[src/rtl/uart_fifo_ahb.sv]
// AHB-lite UART: runtime divisor, 5..8 data bits, optional parity, TX/RX FIFOs, sticky flags, level irqs.
// Zero-wait-state slave; a push into a full FIFO is dropped and raises the matching sticky flag.

module uart_fifo_ahb_fifo #(
  parameter int WIDTH = 8,
  parameter int DEPTH = 8
) (
  input  logic             clk,
  input  logic             rst_n,
  input  logic             push_i,
  input  logic [WIDTH-1:0] push_dat_i,
  input  logic             pop_i,
  output logic [WIDTH-1:0] head_dat_o,
  output logic             full_o,
  output logic             empty_o
);
  localparam int AW = $clog2(DEPTH);

  logic [WIDTH-1:0] mem_q [DEPTH];
  logic [AW-1:0]    wr_ptr_q, rd_ptr_q;
  logic [AW:0]      cnt_q;
  logic             do_push, do_pop;

  assign full_o     = (cnt_q == (AW+1)'(DEPTH));
  assign empty_o    = (cnt_q == '0);
  assign do_push    = push_i && !full_o;
  assign do_pop     = pop_i && !empty_o;
  assign head_dat_o = mem_q[rd_ptr_q];

  always_ff @(posedge clk or negedge rst_n) begin
    if (!rst_n) begin
      wr_ptr_q <= '0;
      rd_ptr_q <= '0;
      cnt_q    <= '0;
    end else begin
      if (do_push) wr_ptr_q <= wr_ptr_q + 1'b1;
      if (do_pop)  rd_ptr_q <= rd_ptr_q + 1'b1;
      case ({do_push, do_pop})
        2'b10:   cnt_q <= cnt_q + 1'b1;
        2'b01:   cnt_q <= cnt_q - 1'b1;
        default: cnt_q <= cnt_q;
      endcase
    end
  end

  always_ff @(posedge clk) begin
    if (do_push) mem_q[wr_ptr_q] <= push_dat_i;
  end
endmodule

module uart_fifo_ahb #(
  parameter int WORD_WIDTH  = 32,
  parameter int FIFO_DEPTH  = 8,
  parameter int DATA_BITS   = 8,
  parameter int DEFAULT_DIV = 434
) (
  input  logic                  clk,
  input  logic                  rst_n,
  input  logic                  HSELx,
  input  logic [WORD_WIDTH-1:0] HADDR,
  input  logic                  HWRITE,
  input  logic [2:0]            HSIZE,
  input  logic [1:0]            HTRANS,
  input  logic [WORD_WIDTH-1:0] HWDATA,
  output logic [WORD_WIDTH-1:0] HRDATA,
  output logic                  HREADY,
  output logic [1:0]            HRESP,
  input  logic                  RX,
  output logic                  TX,
  output logic                  irq_tx,
  output logic                  irq_rx
);
  localparam logic [2:0] S_IDLE   = 3'd0;
  localparam logic [2:0] S_START  = 3'd1;
  localparam logic [2:0] S_DATA   = 3'd2;
  localparam logic [2:0] S_PARITY = 3'd3;
  localparam logic [2:0] S_STOP   = 3'd4;
  localparam logic [2:0] LAST_BIT = 3'(DATA_BITS - 1);

  logic       acc_vld_q, acc_wr_q;
  logic [1:0] acc_addr_q;
  logic       wr_data, wr_status, wr_ctrl, wr_div, rd_data;
  logic [3:0] ctrl_q;
  logic [15:0] div_q;
  logic       rx_ovr_q, par_err_q, frm_err_q, tx_ovf_q;
  logic       rx_ovr_d, par_err_d, frm_err_d, tx_ovf_d;
  logic       irq_tx_q, irq_rx_q;
  logic [8:0] status;

  logic                 tx_full, tx_empty, tx_pop;
  logic [DATA_BITS-1:0] tx_head;
  logic                 rx_full, rx_empty;
  logic [DATA_BITS-1:0] rx_head;

  logic unused_bits;
  assign unused_bits = ^{HSIZE, HADDR[WORD_WIDTH-1:4], HADDR[1:0], HWDATA[WORD_WIDTH-1:16]};

  assign HREADY = 1'b1;
  assign HRESP  = 2'b00;

  always_ff @(posedge clk or negedge rst_n) begin
    if (!rst_n) begin
      acc_vld_q  <= 1'b0;
      acc_wr_q   <= 1'b0;
      acc_addr_q <= 2'd0;
    end else begin
      acc_vld_q  <= HSELx && HTRANS[1];
      acc_wr_q   <= HWRITE;
      acc_addr_q <= HADDR[3:2];
    end
  end

  assign wr_data   = acc_vld_q && acc_wr_q && (acc_addr_q == 2'd0);
  assign wr_status = acc_vld_q && acc_wr_q && (acc_addr_q == 2'd1);
  assign wr_ctrl   = acc_vld_q && acc_wr_q && (acc_addr_q == 2'd2);
  assign wr_div    = acc_vld_q && acc_wr_q && (acc_addr_q == 2'd3);
  assign rd_data   = acc_vld_q && !acc_wr_q && (acc_addr_q == 2'd0);

  // TX state machine
  logic [2:0]           tx_state_q, tx_state_d;
  logic [15:0]          tx_cnt_q, tx_cnt_d, tx_div_q, tx_div_d;
  logic [DATA_BITS-1:0] tx_shift_q, tx_shift_d;
  logic [2:0]           tx_bit_q, tx_bit_d;
  logic                 tx_par_q, tx_par_d, tx_paren_q, tx_paren_d;
  logic                 tx_q, tx_d, tx_last, tx_busy;

  assign tx_busy = (tx_state_q != S_IDLE);
  assign TX      = tx_q;

  always_comb begin
    tx_state_d = tx_state_q;
    tx_cnt_d   = tx_cnt_q;
    tx_div_d   = tx_div_q;
    tx_shift_d = tx_shift_q;
    tx_bit_d   = tx_bit_q;
    tx_par_d   = tx_par_q;
    tx_paren_d = tx_paren_q;
    tx_pop     = 1'b0;
    tx_last    = (tx_cnt_q == tx_div_q - 16'd1);
    if (tx_state_q != S_IDLE) tx_cnt_d = tx_last ? 16'd0 : tx_cnt_q + 16'd1;
    case (tx_state_q)
      S_IDLE:  ;
      S_START: if (tx_last) begin
        tx_state_d = S_DATA;
        tx_bit_d   = 3'd0;
      end
      S_DATA: if (tx_last) begin
        tx_shift_d = tx_shift_q >> 1;
        tx_bit_d   = tx_bit_q + 3'd1;
        if (tx_bit_q == LAST_BIT) tx_state_d = tx_paren_q ? S_PARITY : S_STOP;
      end
      S_PARITY: if (tx_last) tx_state_d = S_STOP;
      S_STOP:   if (tx_last) tx_state_d = S_IDLE;
      default:  tx_state_d = S_IDLE;
    endcase
    // Frame start (from idle or straight out of a stop bit) latches divisor and parity mode.
    if (!tx_empty && (tx_state_q == S_IDLE || (tx_state_q == S_STOP && tx_last))) begin
      tx_pop     = 1'b1;
      tx_state_d = S_START;
      tx_cnt_d   = 16'd0;
      tx_shift_d = tx_head;
      tx_div_d   = div_q;
      tx_paren_d = ctrl_q[0];
      tx_par_d   = (^tx_head) ^ ctrl_q[1];
    end
    case (tx_state_d)
      S_START:  tx_d = 1'b0;
      S_DATA:   tx_d = tx_shift_d[0];
      S_PARITY: tx_d = tx_par_d;
      default:  tx_d = 1'b1;
    endcase
  end

  always_ff @(posedge clk or negedge rst_n) begin
    if (!rst_n) begin
      tx_state_q <= S_IDLE;
      tx_cnt_q   <= 16'd0;
      tx_div_q   <= 16'(DEFAULT_DIV);
      tx_shift_q <= '0;
      tx_bit_q   <= 3'd0;
      tx_par_q   <= 1'b0;
      tx_paren_q <= 1'b0;
      tx_q       <= 1'b1;
    end else begin
      tx_state_q <= tx_state_d;
      tx_cnt_q   <= tx_cnt_d;
      tx_div_q   <= tx_div_d;
      tx_shift_q <= tx_shift_d;
      tx_bit_q   <= tx_bit_d;
      tx_par_q   <= tx_par_d;
      tx_paren_q <= tx_paren_d;
      tx_q       <= tx_d;
    end
  end

  // RX path: two-flop synchronizer plus one more stage for falling-edge detection
  logic                 rx_s1_q, rx_s2_q, rx_s3_q;
  logic [2:0]           rx_state_q, rx_state_d;
  logic [15:0]          rx_cnt_q, rx_cnt_d, rx_div_q, rx_div_d;
  logic [DATA_BITS-1:0] rx_shift_q, rx_shift_d;
  logic [2:0]           rx_bit_q, rx_bit_d;
  logic                 rx_paren_q, rx_paren_d, rx_parodd_q, rx_parodd_d;
  logic                 rx_push_q, rx_push_d, rx_last, par_set, frm_set;

  always_comb begin
    rx_state_d  = rx_state_q;
    rx_cnt_d    = rx_cnt_q + 16'd1;
    rx_div_d    = rx_div_q;
    rx_shift_d  = rx_shift_q;
    rx_bit_d    = rx_bit_q;
    rx_paren_d  = rx_paren_q;
    rx_parodd_d = rx_parodd_q;
    rx_push_d   = 1'b0;
    par_set     = 1'b0;
    frm_set     = 1'b0;
    rx_last     = (rx_cnt_q == rx_div_q - 16'd1);
    case (rx_state_q)
      S_IDLE: begin
        rx_cnt_d = 16'd0;
        if (rx_s3_q && !rx_s2_q) begin
          rx_state_d  = S_START;
          rx_div_d    = div_q;
          rx_paren_d  = ctrl_q[0];
          rx_parodd_d = ctrl_q[1];
        end
      end
      S_START: if (rx_cnt_q == (rx_div_q >> 1) - 16'd1) begin
        rx_cnt_d   = 16'd0;
        rx_bit_d   = 3'd0;
        rx_state_d = rx_s2_q ? S_IDLE : S_DATA;
      end
      S_DATA: if (rx_last) begin
        rx_cnt_d   = 16'd0;
        rx_shift_d = {rx_s2_q, rx_shift_q[DATA_BITS-1:1]};
        rx_bit_d   = rx_bit_q + 3'd1;
        if (rx_bit_q == LAST_BIT) rx_state_d = rx_paren_q ? S_PARITY : S_STOP;
      end
      S_PARITY: if (rx_last) begin
        rx_cnt_d   = 16'd0;
        par_set    = (rx_s2_q != ((^rx_shift_q) ^ rx_parodd_q));
        rx_state_d = S_STOP;
      end
      S_STOP: if (rx_last) begin
        rx_state_d = S_IDLE;
        rx_push_d  = rx_s2_q;
        frm_set    = !rx_s2_q;
      end
      default: rx_state_d = S_IDLE;
    endcase
  end

  always_ff @(posedge clk or negedge rst_n) begin
    if (!rst_n) begin
      rx_s1_q     <= 1'b1;
      rx_s2_q     <= 1'b1;
      rx_s3_q     <= 1'b1;
      rx_state_q  <= S_IDLE;
      rx_cnt_q    <= 16'd0;
      rx_div_q    <= 16'(DEFAULT_DIV);
      rx_shift_q  <= '0;
      rx_bit_q    <= 3'd0;
      rx_paren_q  <= 1'b0;
      rx_parodd_q <= 1'b0;
      rx_push_q   <= 1'b0;
    end else begin
      rx_s1_q     <= RX;
      rx_s2_q     <= rx_s1_q;
      rx_s3_q     <= rx_s2_q;
      rx_state_q  <= rx_state_d;
      rx_cnt_q    <= rx_cnt_d;
      rx_div_q    <= rx_div_d;
      rx_shift_q  <= rx_shift_d;
      rx_bit_q    <= rx_bit_d;
      rx_paren_q  <= rx_paren_d;
      rx_parodd_q <= rx_parodd_d;
      rx_push_q   <= rx_push_d;
    end
  end

  uart_fifo_ahb_fifo #(.WIDTH(DATA_BITS), .DEPTH(FIFO_DEPTH)) u_tx_fifo (
    .clk(clk), .rst_n(rst_n),
    .push_i(wr_data), .push_dat_i(HWDATA[DATA_BITS-1:0]), .pop_i(tx_pop),
    .head_dat_o(tx_head), .full_o(tx_full), .empty_o(tx_empty)
  );

  uart_fifo_ahb_fifo #(.WIDTH(DATA_BITS), .DEPTH(FIFO_DEPTH)) u_rx_fifo (
    .clk(clk), .rst_n(rst_n),
    .push_i(rx_push_q), .push_dat_i(rx_shift_q), .pop_i(rd_data),
    .head_dat_o(rx_head), .full_o(rx_full), .empty_o(rx_empty)
  );

  // Sticky flags: a same-cycle set overrides a write-1-to-clear.
  always_comb begin
    rx_ovr_d  = (rx_ovr_q  && !(wr_status && HWDATA[5])) || (rx_push_q && rx_full);
    par_err_d = (par_err_q && !(wr_status && HWDATA[6])) || par_set;
    frm_err_d = (frm_err_q && !(wr_status && HWDATA[7])) || frm_set;
    tx_ovf_d  = (tx_ovf_q  && !(wr_status && HWDATA[8])) || (wr_data && tx_full);
  end

  always_ff @(posedge clk or negedge rst_n) begin
    if (!rst_n) begin
      ctrl_q    <= 4'd0;
      div_q     <= 16'(DEFAULT_DIV);
      rx_ovr_q  <= 1'b0;
      par_err_q <= 1'b0;
      frm_err_q <= 1'b0;
      tx_ovf_q  <= 1'b0;
      irq_tx_q  <= 1'b0;
      irq_rx_q  <= 1'b0;
    end else begin
      if (wr_ctrl) ctrl_q <= HWDATA[3:0];
      if (wr_div)  div_q  <= (HWDATA[15:0] < 16'd16) ? 16'd16 : HWDATA[15:0];
      rx_ovr_q  <= rx_ovr_d;
      par_err_q <= par_err_d;
      frm_err_q <= frm_err_d;
      tx_ovf_q  <= tx_ovf_d;
      irq_tx_q  <= ctrl_q[2] && tx_empty && !tx_busy;
      irq_rx_q  <= ctrl_q[3] && (!rx_empty || par_err_q || frm_err_q || rx_ovr_q);
    end
  end

  assign irq_tx = irq_tx_q;
  assign irq_rx = irq_rx_q;
  assign status = {tx_ovf_q, frm_err_q, par_err_q, rx_ovr_q, tx_busy,
                   rx_empty, rx_full, tx_empty, tx_full};

  always_comb begin
    HRDATA = '0;
    if (acc_vld_q && !acc_wr_q) begin
      case (acc_addr_q)
        2'd0:    if (!rx_empty) HRDATA[DATA_BITS-1:0] = rx_head;
        2'd1:    HRDATA[8:0]  = status;
        2'd2:    HRDATA[3:0]  = ctrl_q;
        default: HRDATA[15:0] = div_q;
      endcase
    end
  end
endmodule

[config.mk]
export PLATFORM = asap7
export DESIGN_NAME = uart_fifo_ahb
export DESIGN_NICKNAME = d
export VERILOG_FILES = /design/src/rtl/uart_fifo_ahb.sv
export SDC_FILE = /design/constraint.sdc
export NUM_CORES = 1
export LEC_CHECK = 0
export BUFFER_PORTS_ARGS = -buffer_cell BUFx2_ASAP7_75t_R
export CAP_MARGIN = 30
export CORE_AREA = 1 1 23 23.2
export CORNER = BC
export DETAILED_ROUTE_END_ITERATION = 10
export DIE_AREA = 0 0 24 24.2
export PLACE_DENSITY = 0.72
export SYNTH_ARGS = -nofsm -noshare
export SYNTH_HDL_FRONTEND = slang
export SYNTH_HIERARCHICAL = 1
export SYNTH_MINIMUM_KEEP_SIZE = 0
export SYNTH_SLANG_ARGS = --single-unit
export TNS_END_PERCENT = 30
[constraint.sdc]
# times in ps, capacitances in fF
create_clock -name clk -period 350 [get_ports clk]
set_clock_uncertainty 5 [all_clocks]
set_input_delay 35 -clock clk [delete_from_list [all_inputs] [get_ports clk]]
set_output_delay 35 -clock clk [all_outputs]
set_load 1 [all_outputs]
# Word level (Yosys, flattened, before mapping)
# Memories as Yosys holds them, arrays and structs flattened.
# Index checks and enable logic that the tools add are counted.
[word_totals] reg_bits=151 latchBits=0 ram_bits=128 mem_bits_ro=0 in_bits=74 output_inout_bits=38 n_memories=2
[memory_table] memory="u_rx_fifo.mem_q" words=8 width=8 read_ports=1 rd_ports_with_merged_regs=0 wr=1 line="19" text="logic [WIDTH-1:0] mem_q [DEPTH];"
[memory_table] memory="u_tx_fifo.mem_q" words=8 width=8 read_ports=1 rd_ports_with_merged_regs=0 wr=1 line="19"
[op_classes] n_addsub=15 multipliers=0 div=0 magnitude_cmp=1 n_eq_ne=34 shift=0 mux=54 bitwise_logic=2 n_reduce_logical=71
[ops] cell="2-to-1 mux 16 bit" n=7
[ops] cell="2-to-1 mux 3 bit" n=18
[ops] cell="== test 16 bit" n=3
[ops] cell="case mux 16 bit (3 select lines)" n=1
[ops] cell="adder 16 x 1 -> 16 bit, second input constant" n=2
[ops] cell="2-to-1 mux 8 bit" n=4
[ops] cell="subtractor 16 x 1 -> 16 bit, second input constant" n=2
[ops] cell="case mux 3 bit (5 select lines)" n=2
[ops] cell="logical AND 1 bit" n=28
[ops] cell="case mux 4 bit (3 select lines)" n=2
[ops] cell="adder 3 x 1 -> 3 bit, second input constant" n=6
[ops] cell="== test 3 x 2 -> 1 bit, second input constant" n=6
[ops] cell="less-than comparator 16 x 5 -> 1 bit, second input constant" n=1
[ops] cell="!= test 2 bit, second input constant" n=8
[ops] cell="case mux 4 bit (2 select lines)" n=2
[ops] cell="parity 8 bit" n=2
[ops] cell="subtractor 15 x 1 -> 16 bit, second input constant" n=1
[ops] cell="nonzero test 2 bit" n=7
[ops] cell="== test 3 bit, second input constant" n=4
[ops] cell="2-to-1 mux 1 bit" n=12
[ops] cell="case mux 3 bit (2 select lines)" n=2
[ops] cell="logical NOT 1 bit" n=11
[ops] cell="== test 3 x 1 -> 1 bit, second input constant" n=3
[ops] cell="adder 4 x 1 -> 4 bit, second input constant" n=2
[ops] cell="other kinds (20)" n=41

# Depth between registers and ports, before layout
# Gate-level depths: netlist (run 1).
[depth] ltp_word=9 ltp_mapped=16 depth_no_buf=13

# Hierarchy
# The synthesis (run 1) kept the hierarchy.
[modules_own_cells] module="uart_fifo_ahb" instances=1 cells_each=934 area_per_inst_um2=129.558 seq_area_each_um2=49.659
[modules_own_cells] module="uart_fifo_ahb_fifo at u_tx_fifo" instances=1 cells_each=410 area_per_inst_um2=54.996 seq_area_each_um2=22.453
[modules_own_cells] module="uart_fifo_ahb_fifo at u_rx_fifo" instances=1 cells_each=410 area_per_inst_um2=54.981 seq_area_each_um2=22.453

# Worst setup path after synthesis (run 1)
# No wires, ideal clock.
[synth_path] kind="register to register" from="register tx_div_q[0]" to="register u_tx_fifo.cnt_q[2]" setup_time_ps=14.7 arrival_time_ps=373.4 t_required_ps=330.3 path_slack_ps=-43.1 stages_incl_launch_ff=17 n_path_buf=3 synth_period_minus_slack_ps=393.1 path_cell_list="DFFASRHQNx1 BUFx4f AND4x1 BUFx6f AND4x1 XNOR2x2 AND5x2 AND5x2 NOR2x2 INVx4 BUFx4f OA211x2 FAx1 INVx1 OA211x2 AO22x1 XNOR2x2"
[synth_between] elab_chain_cells=9 elab_cells_between_ends=11 cone_classes="add/sub: 1; eq/ne: 3; mux: 2; reduce/logical: 5"
[synth_rtl] element="from (decl)" line="121" text="logic [15:0] tx_cnt_q, tx_cnt_d, tx_div_q, tx_div_d;"
[synth_rtl] element="from (signal assigned)" line="178" text="tx_div_q <= 16'(DEFAULT_DIV);"
[synth_rtl] element="from (signal assigned)" line="187" text="tx_div_q <= tx_div_d;"
[synth_rtl] element="subtractor 16 x 1 -> 16 bit *" line="139" text="tx_last = (tx_cnt_q == tx_div_q - 16'd1);"
[synth_rtl] element="== test 16 bit *" line="139"
[synth_rtl] element="logical AND 1 bit *" line="157" text="if (!tx_empty && (tx_state_q == S_IDLE || (tx_state_q == S_STOP && tx_last))) begin"
[synth_rtl] element="logical OR 1 bit *" line="157"
[synth_rtl] element="logical AND 1 bit *" line="157"
[synth_rtl] element="2-to-1 mux 1 bit *" line="157"
[synth_rtl] element="net tx_pop" line="90" text="logic tx_full, tx_empty, tx_pop;"
[synth_rtl] element="logical AND 1 bit *" line="27" text="assign do_pop = pop_i && !empty_o;"
[synth_rtl] element="== test 2 x 1 -> 1 bit or == test 2 bit (tied branches)" line="38" text="case ({do_push, do_pop})"
[synth_rtl] element="case mux 4 bit (2 select lines) or nonzero test 2 bit (tied branches)"
[synth_rtl] element="to (signal assigned)" line="39" text="2'b10: cnt_q <= cnt_q + 1'b1;"
[synth_rtl] element="to (signal assigned)" line="40" text="2'b01: cnt_q <= cnt_q - 1'b1;"
[synth_rtl] element="to (signal assigned)" line="41" text="default: cnt_q <= cnt_q;"
[synth_rtl] element="to (decl)" line="21" text="logic [AW:0] cnt_q;"
# Mark *: on every way through the listed nets, which the timed path passes. The rest lies on a longest branch.
# A chain may end at the register's enable or synchronous reset.

# Final worst setup path (run 1)
[layout_path] from="register tx_div_q[0]" to="register u_tx_fifo.cnt_q[2]"
[layout_between] elab_chain_cells=9 elab_cells_between_ends=11 cone_classes="add/sub: 1; eq/ne: 3; mux: 2; reduce/logical: 5"
[layout_rtl] element="subtractor 16 x 1 -> 16 bit *" line="139"
[layout_rtl] element="== test 16 bit *" line="139"
[layout_rtl] element="logical AND 1 bit *" line="157"
[layout_rtl] element="logical OR 1 bit *" line="157"
[layout_rtl] element="logical AND 1 bit *" line="157"
[layout_rtl] element="2-to-1 mux 1 bit *" line="157"
[layout_rtl] element="logical AND 1 bit *" line="27"
[layout_rtl] element="== test 2 x 1 -> 1 bit or == test 2 bit (tied branches)" line="38"
[layout_rtl] element="case mux 4 bit (2 select lines) or nonzero test 2 bit (tied branches)"
# Mark *: on every way between the ends. The rest lies on a longest branch, timed or not.

==> results of run 1 <==
==> layer usage <==
metal | share of wire [%] | global-route usage [%] | vias to the layer above | routed length, µm
M7 | 0 | 0 | - | 0
M6 | 0 | 0 | 0 | 0
M5 | 1.6 | 1.341 | 0 | 79
M4 | 8.3 | 1.429 | 68 | 400
M3 | 51 | 20.51 | 850 | 2447
M2 | 39 | 24.30 | 9215 | 1899
M1 | - | - | 6226 | -
==> power breakdown <==
group	switching [µW]	internal, µW
Combinational	968	1150
Sequential	223	1420
Clock	437	489
Total	1630	3060
==> cell type report <==
cell class / count / area (µm²)
sequential: 279 / 94.57
multi-input combinational: 1181 / 125.8
fill: 2468 / 220.0
tie: 170 / 7.436
clock buffer: 23 / 6.022
tap: 162 / 4.724
timing repair buffer: 159 / 13.11
clock inverter: 5 / 0.6269
inverter: 162 / 7.173
==> stage by stage <==
stage	setup slack [ps]	utilization [%]	hold WS [ps]	std cells
6_report	-2.736	54.11	4.002	2141
5_1_grt	-9.395	54.11	0.6268	2141
4_1_cts	0.1910	54.04	3.483	2138
3_5_place_dp	6.186	51.88	26.59	2060
3_3_place_gp	8.487	51.88	26.69	2060
2_1_floorplan	-33.77	-	4.208	1920
==> cells by family after synthesis <==
logic type,count (synthesis)
flops,279
simple gates,579
xor+xnor,105
compound gates,495
buf+inv,290
other cells,4
fa+ha+maj,2
==> registers in the layout (all words and copies together), names as in the netlist, 4 cells and up <==
register,flops
div_q,16
tx_shift_q,8
ctrl_q,4
u_rx_fifo/mem_q,64
tx_cnt_q,16
rx_shift_q,8
rx_cnt_q,16
tx_div_q,16
u_rx_fifo/cnt_q,4
rx_div_q,16
u_tx_fifo/mem_q,64
u_tx_fifo/cnt_q,4
==> worst max-delay path, stage by stage, from the launching register on <==
cell         delay, ps
DFFASRHQNx1         44
AND4x2              32
BUFx6f              17
AND4x1              23
XNOR2x2             28
AND5x2              18
AND5x2              23
NOR2x2              12
INVx4                6
OA211x2             27
FAx1                17
INVx1               13
OA211x2             29
AO22x2              19
XNOR2x2             20
==> repair_timing <==
action / CTS / global route
setup buffers: 0 / 3
resized for setup: 3 / 5
endpoints found under the setup margin: 2 / 9
endpoints found under the hold margin: 97 / 0
cloned: 0 / 0
hold buffers: 50 / 0
==> Yosys cell counts (all sizes together) <==
library cell  instances  area share [%]
AOI22                 2            0.12
NAND2               151             5.5
XOR2                 33             2.2
DFFASRHQN           151              24
AO211                 2            0.19
AO22                  8            0.44
AO221                 8            0.49
AO21                168             6.4
OAI21                42             2.0
OA211                70             3.4
BUF                 128             5.1
AND4                 36             1.5
INV                 162             3.0
OR2                  33             1.3
AOI221                1           0.085
NOR3                  5            0.33
OA21                 84             3.6
OR4                  16            0.68
AO222                 3            0.22
OA31                  2            0.18
AND2                 79             3.0
AOI21                94             4.6
TIEHI                 3           0.055
FA                    2            0.17
OR5                  10            0.49
NOR2                 44             1.6
TIELO                 1           0.018
DFFHQN              128              16
AOI211                2            0.15
OR3                  63             2.3
AND3                117             4.3
AND5                 16             1.0
OA22                  3            0.18
AO32                  6            0.29
NAND3                 9            0.71
XNOR2                72             4.8
==> layout by cell type (no fill, tap or decap), types with 31 or more instances in the layout <==
cell         Yosys  routed
AND2x2          75      75
AND3x1         116     114
AND4x1          34      32
AO21x1         123     123
AO21x2          45      45
AOI21x1         94      94
BUFx2           79      94
BUFx3           18      58
DFFASRHQNx1    151     151
DFFHQNx1       128     128
INVx1          160     158
NAND2x1        151     151
NOR2x1          43      43
OA211x2         70      70
OA21x2          84      84
OAI21x1         42      42
OR2x2           31      31
OR3x1           63      63
TIEHIx1          3     152
XNOR2x2         69      69
XOR2x2          33      33
==> worst paths after layout <==
kind / end / depth (start not counted) / slack (ps) / startpoint
worst min-delay path: div_q[9] / 4 / 4 / HWDATA[9]
worst max-delay path: u_tx_fifo/cnt_q[2] / 14 / -3 / tx_div_q[0]
worst min register to register: rx_s2_q / 1 / 26 / rx_s1_q
worst max register to register: u_tx_fifo/cnt_q[2] / 14 / -3 / tx_div_q[0]
max in group asynchronous: div_q[1] / 5 / 261 / rst_n
min in group asynchronous: tx_bit_q[0] / 5 / 17 / rst_n
==> impl_metrics.ini, run 1 <==
[yosys]
syn_inst = 1754
synth_seq_area_share_pct = 39.48
synth_xor_xnor_area_share_pct = 7.049
synth_comb_area_leader = simple AND/OR/NAND/NOR gates
synth-compound-area-share_pct = 22.37
ys_ff_latch = 279
synth-simple-area-share_pct = 22.75
synth_fa_ha_area_share_pct = 0.1704
synthesis.area_um2 = 239.5
yosys_warnings = 34
ys_types = 51
avgSynthCellArea_um2 = 0.1366

[clocking]
clockBufferDepth = 3
cts.clk_slew.worst_paths_ps = 19
htree_levels = 1
clock_sinks = 279
worstSkewPairLatency_ps = 67
cts_tree = done
cts-root-buf = BUFx8
numCtsBuffers = 16

[sta]
drv_slew = 0
slew_headroom_pct = 47.76
post-route-period-util_pct = 100.8
setup_viol = 1
max_freq_ghz = 2.835
finalHoldViolCount = 0
rsz0062_at_grt = yes
worst_pin_slew_ps = 167.2
period_needed_ps = 352.7
tns_ps = -2.736
setup_slack_ps = -2.736

[global_route]
grt_util_all_layers_pct = 9.799
grt_max_degree = 46
grt_overflow = 0
grt_pass1_vias = 14753
grt_pass1_wl_um = 7561

[cells_and_area]
final_cell_area_um2 = 259.4
synthToLayoutAreaGrowth_pct = 8.309
drive_gt1_share_pct = 31.83
final_net_count = 2045
antennaDiodeCount = 0

[worst_setup_path]
crit_required_ps = 396
crit_fanout = 6
arrival_ps = 399
endpoint_kind = flop
path_class = flop to flop
startpoint_type = flop

[flow_run]
maxCapViolations = 0

[power]
ir_worst_vdd_v = 0.009032
power_uw = 4686
leakage_uw = 0.1580
p_per_area_nw_per_um2 = 18060

[routing]
viasPerCell = 7.641
drc = 0
dr.pass1.iters = 4
dr_total_vias = 16359
drt_iter0_drc = 413
drt_wl_total_um = 4827
post_drt_wl_per_cell_um = 2.255
ant_nets = 0

[place]
port_buffers = 42
place_hpwl_um = 3455
place_congestion = 0.5995
place_area_um2 = 248.7

[floorplanning]
boundaryPins = 112
die_w_um = 24
die_h_um = 24.20
start_util_pct = 49.96
dieArea_um2 = 580.8
core_um2 = 479.5
num_rows = 81

[run_status]
run_status = finished, violations left
failed_checks = negative setup slack

[hold_path]
hold_path.class = input port to flop
Power figures use the tool's default switching activity.
==> run 2: changes to the inputs <==
ABC_AREA = 1   (was unset)
CORE_AREA = 1 1 23.8 24   (was 1 1 23 23.2)
DIE_AREA = 0 0 24.8 25   (was 0 0 24 24.2)
PLACE_DENSITY = 0.71   (was 0.72)
==> run 2 against run 1 <==
  * The run now ends clean
  * Via count up 2.4%
  * Die area is 6.7% higher
  * Wire length increased by 1.2%
  * Design area grew 8.6%
  * Non-clock buffer count rose by 4
  * Sequential cell count did not move
  * Critical endpoint unchanged
  * Largest cell class unchanged
==> impl_metrics.ini, run 2 <==
[clocking]
cts_tree = done
numCtsBuffers = 17
worstSkewPairLatency_ps = 67
cts.clk_slew.worst_paths_ps = 14
clockBufferDepth = 3
clock_sinks = 279
htree_levels = 1
cts-root-buf = BUFx8

[cells_and_area]
drive_gt1_share_pct = 22.52
synthToLayoutAreaGrowth_pct = 10.11
layout_commonest_cell = INVx1
reg_top3 = u_rx_fifo/mem_q (64), u_tx_fifo/mem_q (64)
fillCellCount = 2680
final_net_count = 2295
antennaDiodeCount = 0
layout_common_cells = 274 x INVx1, 245 x NAND2x1, 205 x NOR2x1
final_cell_area_um2 = 281.9

[global_route]
grt_pass1_vias = 15382
m2_usage_pct = 23.06
use_m3_pct = 20.32
grt_max_degree = 46
grt_overflow = 0
grt_util_all_layers_pct = 9.538
grt_busiest_layer = M2
grt_pass1_wl_um = 7765
grtUsagem4_pct = 1.005

[routing]
dr_total_vias = 16746
drt_iter0_drc = 489
drt_wl_total_um = 4885
viasPerCell = 6.986
post_drt_wl_per_cell_um = 2.038
ant_nets = 0
dr.pass1.iters = 4
drc = 0

[yosys]
avgSynthCellArea_um2 = 0.1308
post_synth_main_area_contributors = DFFASRHQNx1 22%, DFFHQNx1 15%, NAND2x1 8.4%, NOR2x1 7.1%, OAI21x1 7.0%
yosys-top-cells-count = 276 x INVx1, 247 x NAND2x1, 208 x NOR2x1
synthesis.area_um2 = 256.0
syn_inst = 1957
synth_ff_type = DFFASRHQNx1
synth_top_area_share_pct = 22.36
yosysTopAreaCell = DFFASRHQNx1
ys_ff_latch = 279
synth_seq_area_share_pct = 36.94
ys_types = 44
synth_most_common_cell = INVx1
synthArstFlopShare_pct = 54.12
yosys_warnings = 34

[sta]
slew_headroom_pct = 62.62
setup_viol = 0
finalHoldViolCount = 0
post-route-period-util_pct = 99.53
setup_slack_ps = 1.636
drv_slew = 0
period_needed_ps = 348.4
worst_pin_slew_ps = 119.6
tns_ps = 0
rsz0062_at_grt = yes
max_freq_ghz = 2.871
whs_ps = 2.010

[worst_setup_path]
ff2ff_setup_slack_ps = 2
max_stage_delay_ps = 49
cp_common_cell = NOR2x2
crit_family = simple AND/OR/NAND/NOR gates
path_class = flop to flop
r2r-start = tx_div_q[3]
path_buf_inv = 1
startpoint = tx_div_q[3]
crit_required_ps = 395
timing.rr.end = u_tx_fifo/cnt_q[2]
crit_fanout = 5
cp_slowest_cell = DFFASRHQNx1
reg2reg_depth = 17
crit_chain = BUFx3 > NAND2x2 > NOR2x2 > NAND2x2 > NOR2x2 > XOR2x2 > NOR2x2 > NAND3x1 > NOR2x2 > NAND2x2 > AOI21x1 > OAI21x1 > NOR2x1 > FAx1 > XNOR2x2 > AO21x1 > AOI21x1
arrival_ps = 393
startpoint_type = flop
endpoint_kind = flop

[flow_run]
maxCapViolations = 0

[place]
place_hpwl_um = 3726
place_area_um2 = 268.9
dpl_worst_slack_ps = -0.8866
place_congestion = 0.5884
port_buffers = 42

[floorplanning]
dieArea_um2 = 620.0
num_rows = 84
start_util_pct = 49.65
die_w_um = 24.80
core_um2 = 515.6
boundaryPins = 112
die_h_um = 25

[hold_path]
hold_path.class = input port to flop
worstHoldStart = HWDATA[11]
hold_end = div_q[11]
min_path_cells = 4

[power]
ir_worst_vdd_v = 0.007766
power_uw = 6279
p_per_area_nw_per_um2 = 22280
leakage_uw = 0.1625

[run_status]
run_status = finished, final reports clean
## run 2: cell count changes after synthesis, moves of 45 or more
| cell | before | now |
|---|---|---|
| AND3x1 | 116 | 55 |
| AO21x2 | 45 | 0 |
| OA211x2 | 70 | 6 |
| INVx1 | 160 | 276 |
| OR3x1 | 63 | 2 |
| NAND2x1 | 151 | 247 |
| XOR2x2 | 33 | 101 |
| XNOR2x2 | 69 | 24 |
| NOR2x1 | 43 | 208 |
| OAI21x1 | 42 | 154 |
## run 2: through the flow
stage | std cells | utilization [%]
after floorplan | 2123 | -
after global placement | 2305 | 52.15
after detailed placement | 2305 | 52.15
after CTS | 2382 | 54.32
after global routing | 2397 | 54.67
final | 2397 | 54.67
## run 2: kinds of logic (layout without fill, tap and decap cells)
group           count (synthesis)  after routing  synth area share, %
buf+inv                       369            475                7.866
xor+xnor                      125            125                7.832
fa+ha+maj                       2              2               0.1595
simple gates                  666            666                25.39
flops                         279            279                36.94
other cells                     4            170              0.06835
compound gates                512            512                21.74
## run 2: cell type report
cell class | instances | area (µm²) | area share [%]
Clock buffer | 25 | 7.100 | 2.519
Clock inverter | 4 | 0.5540 | 0.1966
Inverter | 283 | 12.58 | 4.464
Multi-Input combinational cell | 1305 | 141.4 | 50.17
Sequential cell | 279 | 94.57 | 33.55
Tap cell | 168 | 4.899 | 1.738
Tie cell | 170 | 7.436 | 2.638
Timing Repair Buffer | 163 | 13.33 | 4.728
## run 2: worst max path at each step
stage                         endpoint  slack (ps)  cells after the start
floorplan           u_tx_fifo/cnt_q[2]         -69                     17
global placement    u_tx_fifo/cnt_q[2]           2                     16
detailed placement  u_tx_fifo/cnt_q[2]        -0.9                     16
CTS                 u_tx_fifo/cnt_q[2]          -3                     16
global route        u_tx_fifo/cnt_q[2]          -6                     17
finish              u_tx_fifo/cnt_q[2]           2                     17
## run 2: tightest hold or removal path, stage by stage
cell and delay [ps]:
BUFx2 10, BUFx2 14, AND3x1 12, AO21x1 12
## run 2: power breakdown
part           internal, µW  switching [µW]  leakage [µW]  total [µW]
Combinational          1660            1940         0.120        3600
Sequential             1420             233        0.0348        1660
Clock                   582             444       0.00733        1030
## run 2: routing by layer
metal,wire (µm),part of all wire [%]
M6,0,0
M2,1936,40
M7,0,0
M3,2486,51
M4,340,7.0
M5,121,2.5
## run 2: timing repair
item,4_1_cts,5_1_grt
pin swaps,1,13
cloned,0,0
gates resized for setup,1,9
setup buffers,1,13
hold buffers,47,2
endpoints found under the setup margin,3,38
hold endpoints to repair,64,2
==> run 3: changes to the inputs <==
CELL_PAD_IN_SITES_DETAIL_PLACEMENT = 2   (was unset)
CELL_PAD_IN_SITES_GLOBAL_PLACEMENT = 2   (was unset)
CORE_AREA = 1 1 27.1 27.3   (was 1 1 23.8 24)
DIE_AREA = 0 0 28.1 28.3   (was 0 0 24.8 25)
PLACE_DENSITY = unset   (was 0.71)
PLACE_DENSITY_LB_ADDON = 0.1   (was unset)
REMOVE_ABC_BUFFERS = 1   (was unset)
==> run 3 against run 2 <==
  * The flow now finishes with violations (negative setup slack)
  * Largest power group unchanged
  * First-iteration DRC count down 35%
  * Hold slack better by 1.9 ps
  * Register-to-register slack got worse by 5 ps
  * Design area rose by 1.8%
  * Clock-buffer cell count stayed put
  * Sequential cell count unchanged
  * Sequential power barely moved
  * Maximum frequency fell by 1.5%
  * Critical endpoint unchanged
  * Critical path depth unchanged
==> impl_metrics.ini, run 3 (same netlist as run 2, synthesis figures left out) <==
[cells_and_area]
drive_gt1_share_pct = 23.81
final_cell_area_um2 = 286.9
instances_no_fill = 2507
reg_top3 = u_rx_fifo/mem_q (64), u_tx_fifo/mem_q (64)
final_net_count = 2328
antennaDiodeCount = 0
layout_common_cells = 273 x INVx1, 244 x NAND2x1, 205 x NOR2x1
layout_commonest_cell = INVx1
synthToLayoutAreaGrowth_pct = 12.08

[clocking]
clockBufferDepth = 3
cts-root-buf = BUFx8
worstSkewPairLatency_ps = 68
htree_levels = 1
cts.clk_slew.worst_paths_ps = 15
cts_tree = done
clock_sinks = 279
numCtsBuffers = 18

[floorplanning]
start_util_pct = 37.55
boundaryPins = 112
core_um2 = 681.7
dieArea_um2 = 795.2
die_h_um = 28.30
die_w_um = 28.10
num_rows = 97

[worst_setup_path]
endpoint_kind = flop
reg2reg_depth = 17
crit_required_ps = 395
ff2ff_setup_slack_ps = -4
cp-endpoint = u_tx_fifo/cnt_q[2]
timing.rr.end = u_tx_fifo/cnt_q[2]
r2r-start = tx_div_q[3]
startpoint_type = flop
crit_fanout = 5
arrival_ps = 399
startpoint = tx_div_q[3]
path_class = flop to flop

[routing]
ant_nets = 0
drt_iter0_drc = 320
drc = 0
viasPerCell = 6.811
dr.pass1.iters = 4
post_drt_wl_per_cell_um = 2.440
drt_wl_total_um = 6116
dr_total_vias = 17075

[power]
p_switching_uw = 2713
internal_power_uw = 3659
ir_worst_vdd_v = 0.007904
leakage_uw = 0.1655
power_uw = 6372
p_per_area_nw_per_um2 = 22210
clkPwrFrac_pct = 15.5
swShare_pct = 42.57
combPwrFrac_pct = 58.5
seq_power_share_pct = 26.0

[run_status]
failed_checks = negative setup slack
run_status = finished, violations left

[sta]
setup_viol = 1
post-route-period-util_pct = 101.1
finalHoldViolCount = 0
whs_ps = 3.953
setup_slack_ps = -3.712
drv_slew = 0
slew_headroom_pct = 59.32
tns_ps = -3.712
max_freq_ghz = 2.827
rsz0062_at_grt = yes
worst_pin_slew_ps = 130.2
period_needed_ps = 353.7

[global_route]
grt_max_degree = 40
grt_pass1_vias = 16758
grt_pass1_wl_um = 9362
grt_overflow = 0
grt_util_all_layers_pct = 9.217

[hold_path]
worstHoldStart = HWDATA[1]
hold_path.class = input port to flop

[place]
port_buffers = 42
place_congestion = 0.5659
dp_cells = 2403
place_area_um2 = 273.4
place_hpwl_um = 4597

[flow_run]
maxCapViolations = 0
run 3: cell types whose count changed in the layout (fill, tap and decap cells not counted), sizes merged:
cell     before  now
BUF         188  220
CKINVDC       1    2
INV         286  288
run 3: worst min-delay path by stage:
stage | end | slack, ps | depth (start not counted)
floorplan | TX | 4 | 0
global placement | rx_s2_q | 27 | 1
detailed placement | rx_s2_q | 26 | 1
CTS | frm_err_q | 0.02 | 4
global route | div_q[2] | 2 | 4
finish | div_q[1] | 4 | 4
run 3: power groups by stage:
stage	logic [µW]	clock network (µW)	registers, µW
global placement	3620	0	1690
floorplan	3000	0	1730
global route	3900	1040	1670
CTS	3690	1010	1660
detailed placement	3650	0	1690
finish	3730	989	1660
run 3: cell type report:
type / count / area (µm²)
fillers: 4323 / 394.8
multi-input cells: 1305 / 141.5
tie cells: 170 / 7.436
clock inverters: 7 / 1.079
inverters: 283 / 12.60
flip-flops and latches: 279 / 94.57
well taps: 243 / 7.086
repair buffers: 195 / 16.29
clock buffers: 25 / 6.401
run 3: metal layers:
layer  GRT usage (%)  routed length (µm)
M2             21.76                2597
M3             20.47                3235
M4            0.9567                 189
M5             1.168                  93
M6                 0                   0
M7                 0                   0
run 3: metrics by stage:
| stage | setup slack (ps) | utilization, % |
|---|---|---|
| after detailed placement | -1.629 | 40.10 |
| after global routing | -14.81 | 42.09 |
| final | -3.712 | 42.09 |
| after CTS | -8.428 | 41.84 |
| after floorplan | -140.8 | - |
| after global placement | 2.670 | 40.10 |
run 3: worst max-delay path: stages (launching register included):
cell and delay [ps]:
DFFASRHQNx1 48, BUFx3 20, NAND2x2 12, NOR2x2 11
NAND2x2 20, NOR3x1 16, XOR2x2 30, NOR2x1 10
NAND2x1 15, NOR2x2 12, NAND2x2 11, AOI21x1 15
OAI21x1 13, NOR2x1 14, FAx1 22, XNOR2x2 30
AO21x1 18, AOI21x1 8
run 3: timing repair:
action | CTS | global route
hold endpoints to repair | 76 | 1
pin swaps | 0 | 19
setup buffers | 0 | 14
endpoints found under the setup margin | 7 | 19
resized for setup | 6 | 8
cloned | 0 | 0
hold buffers | 57 | 1
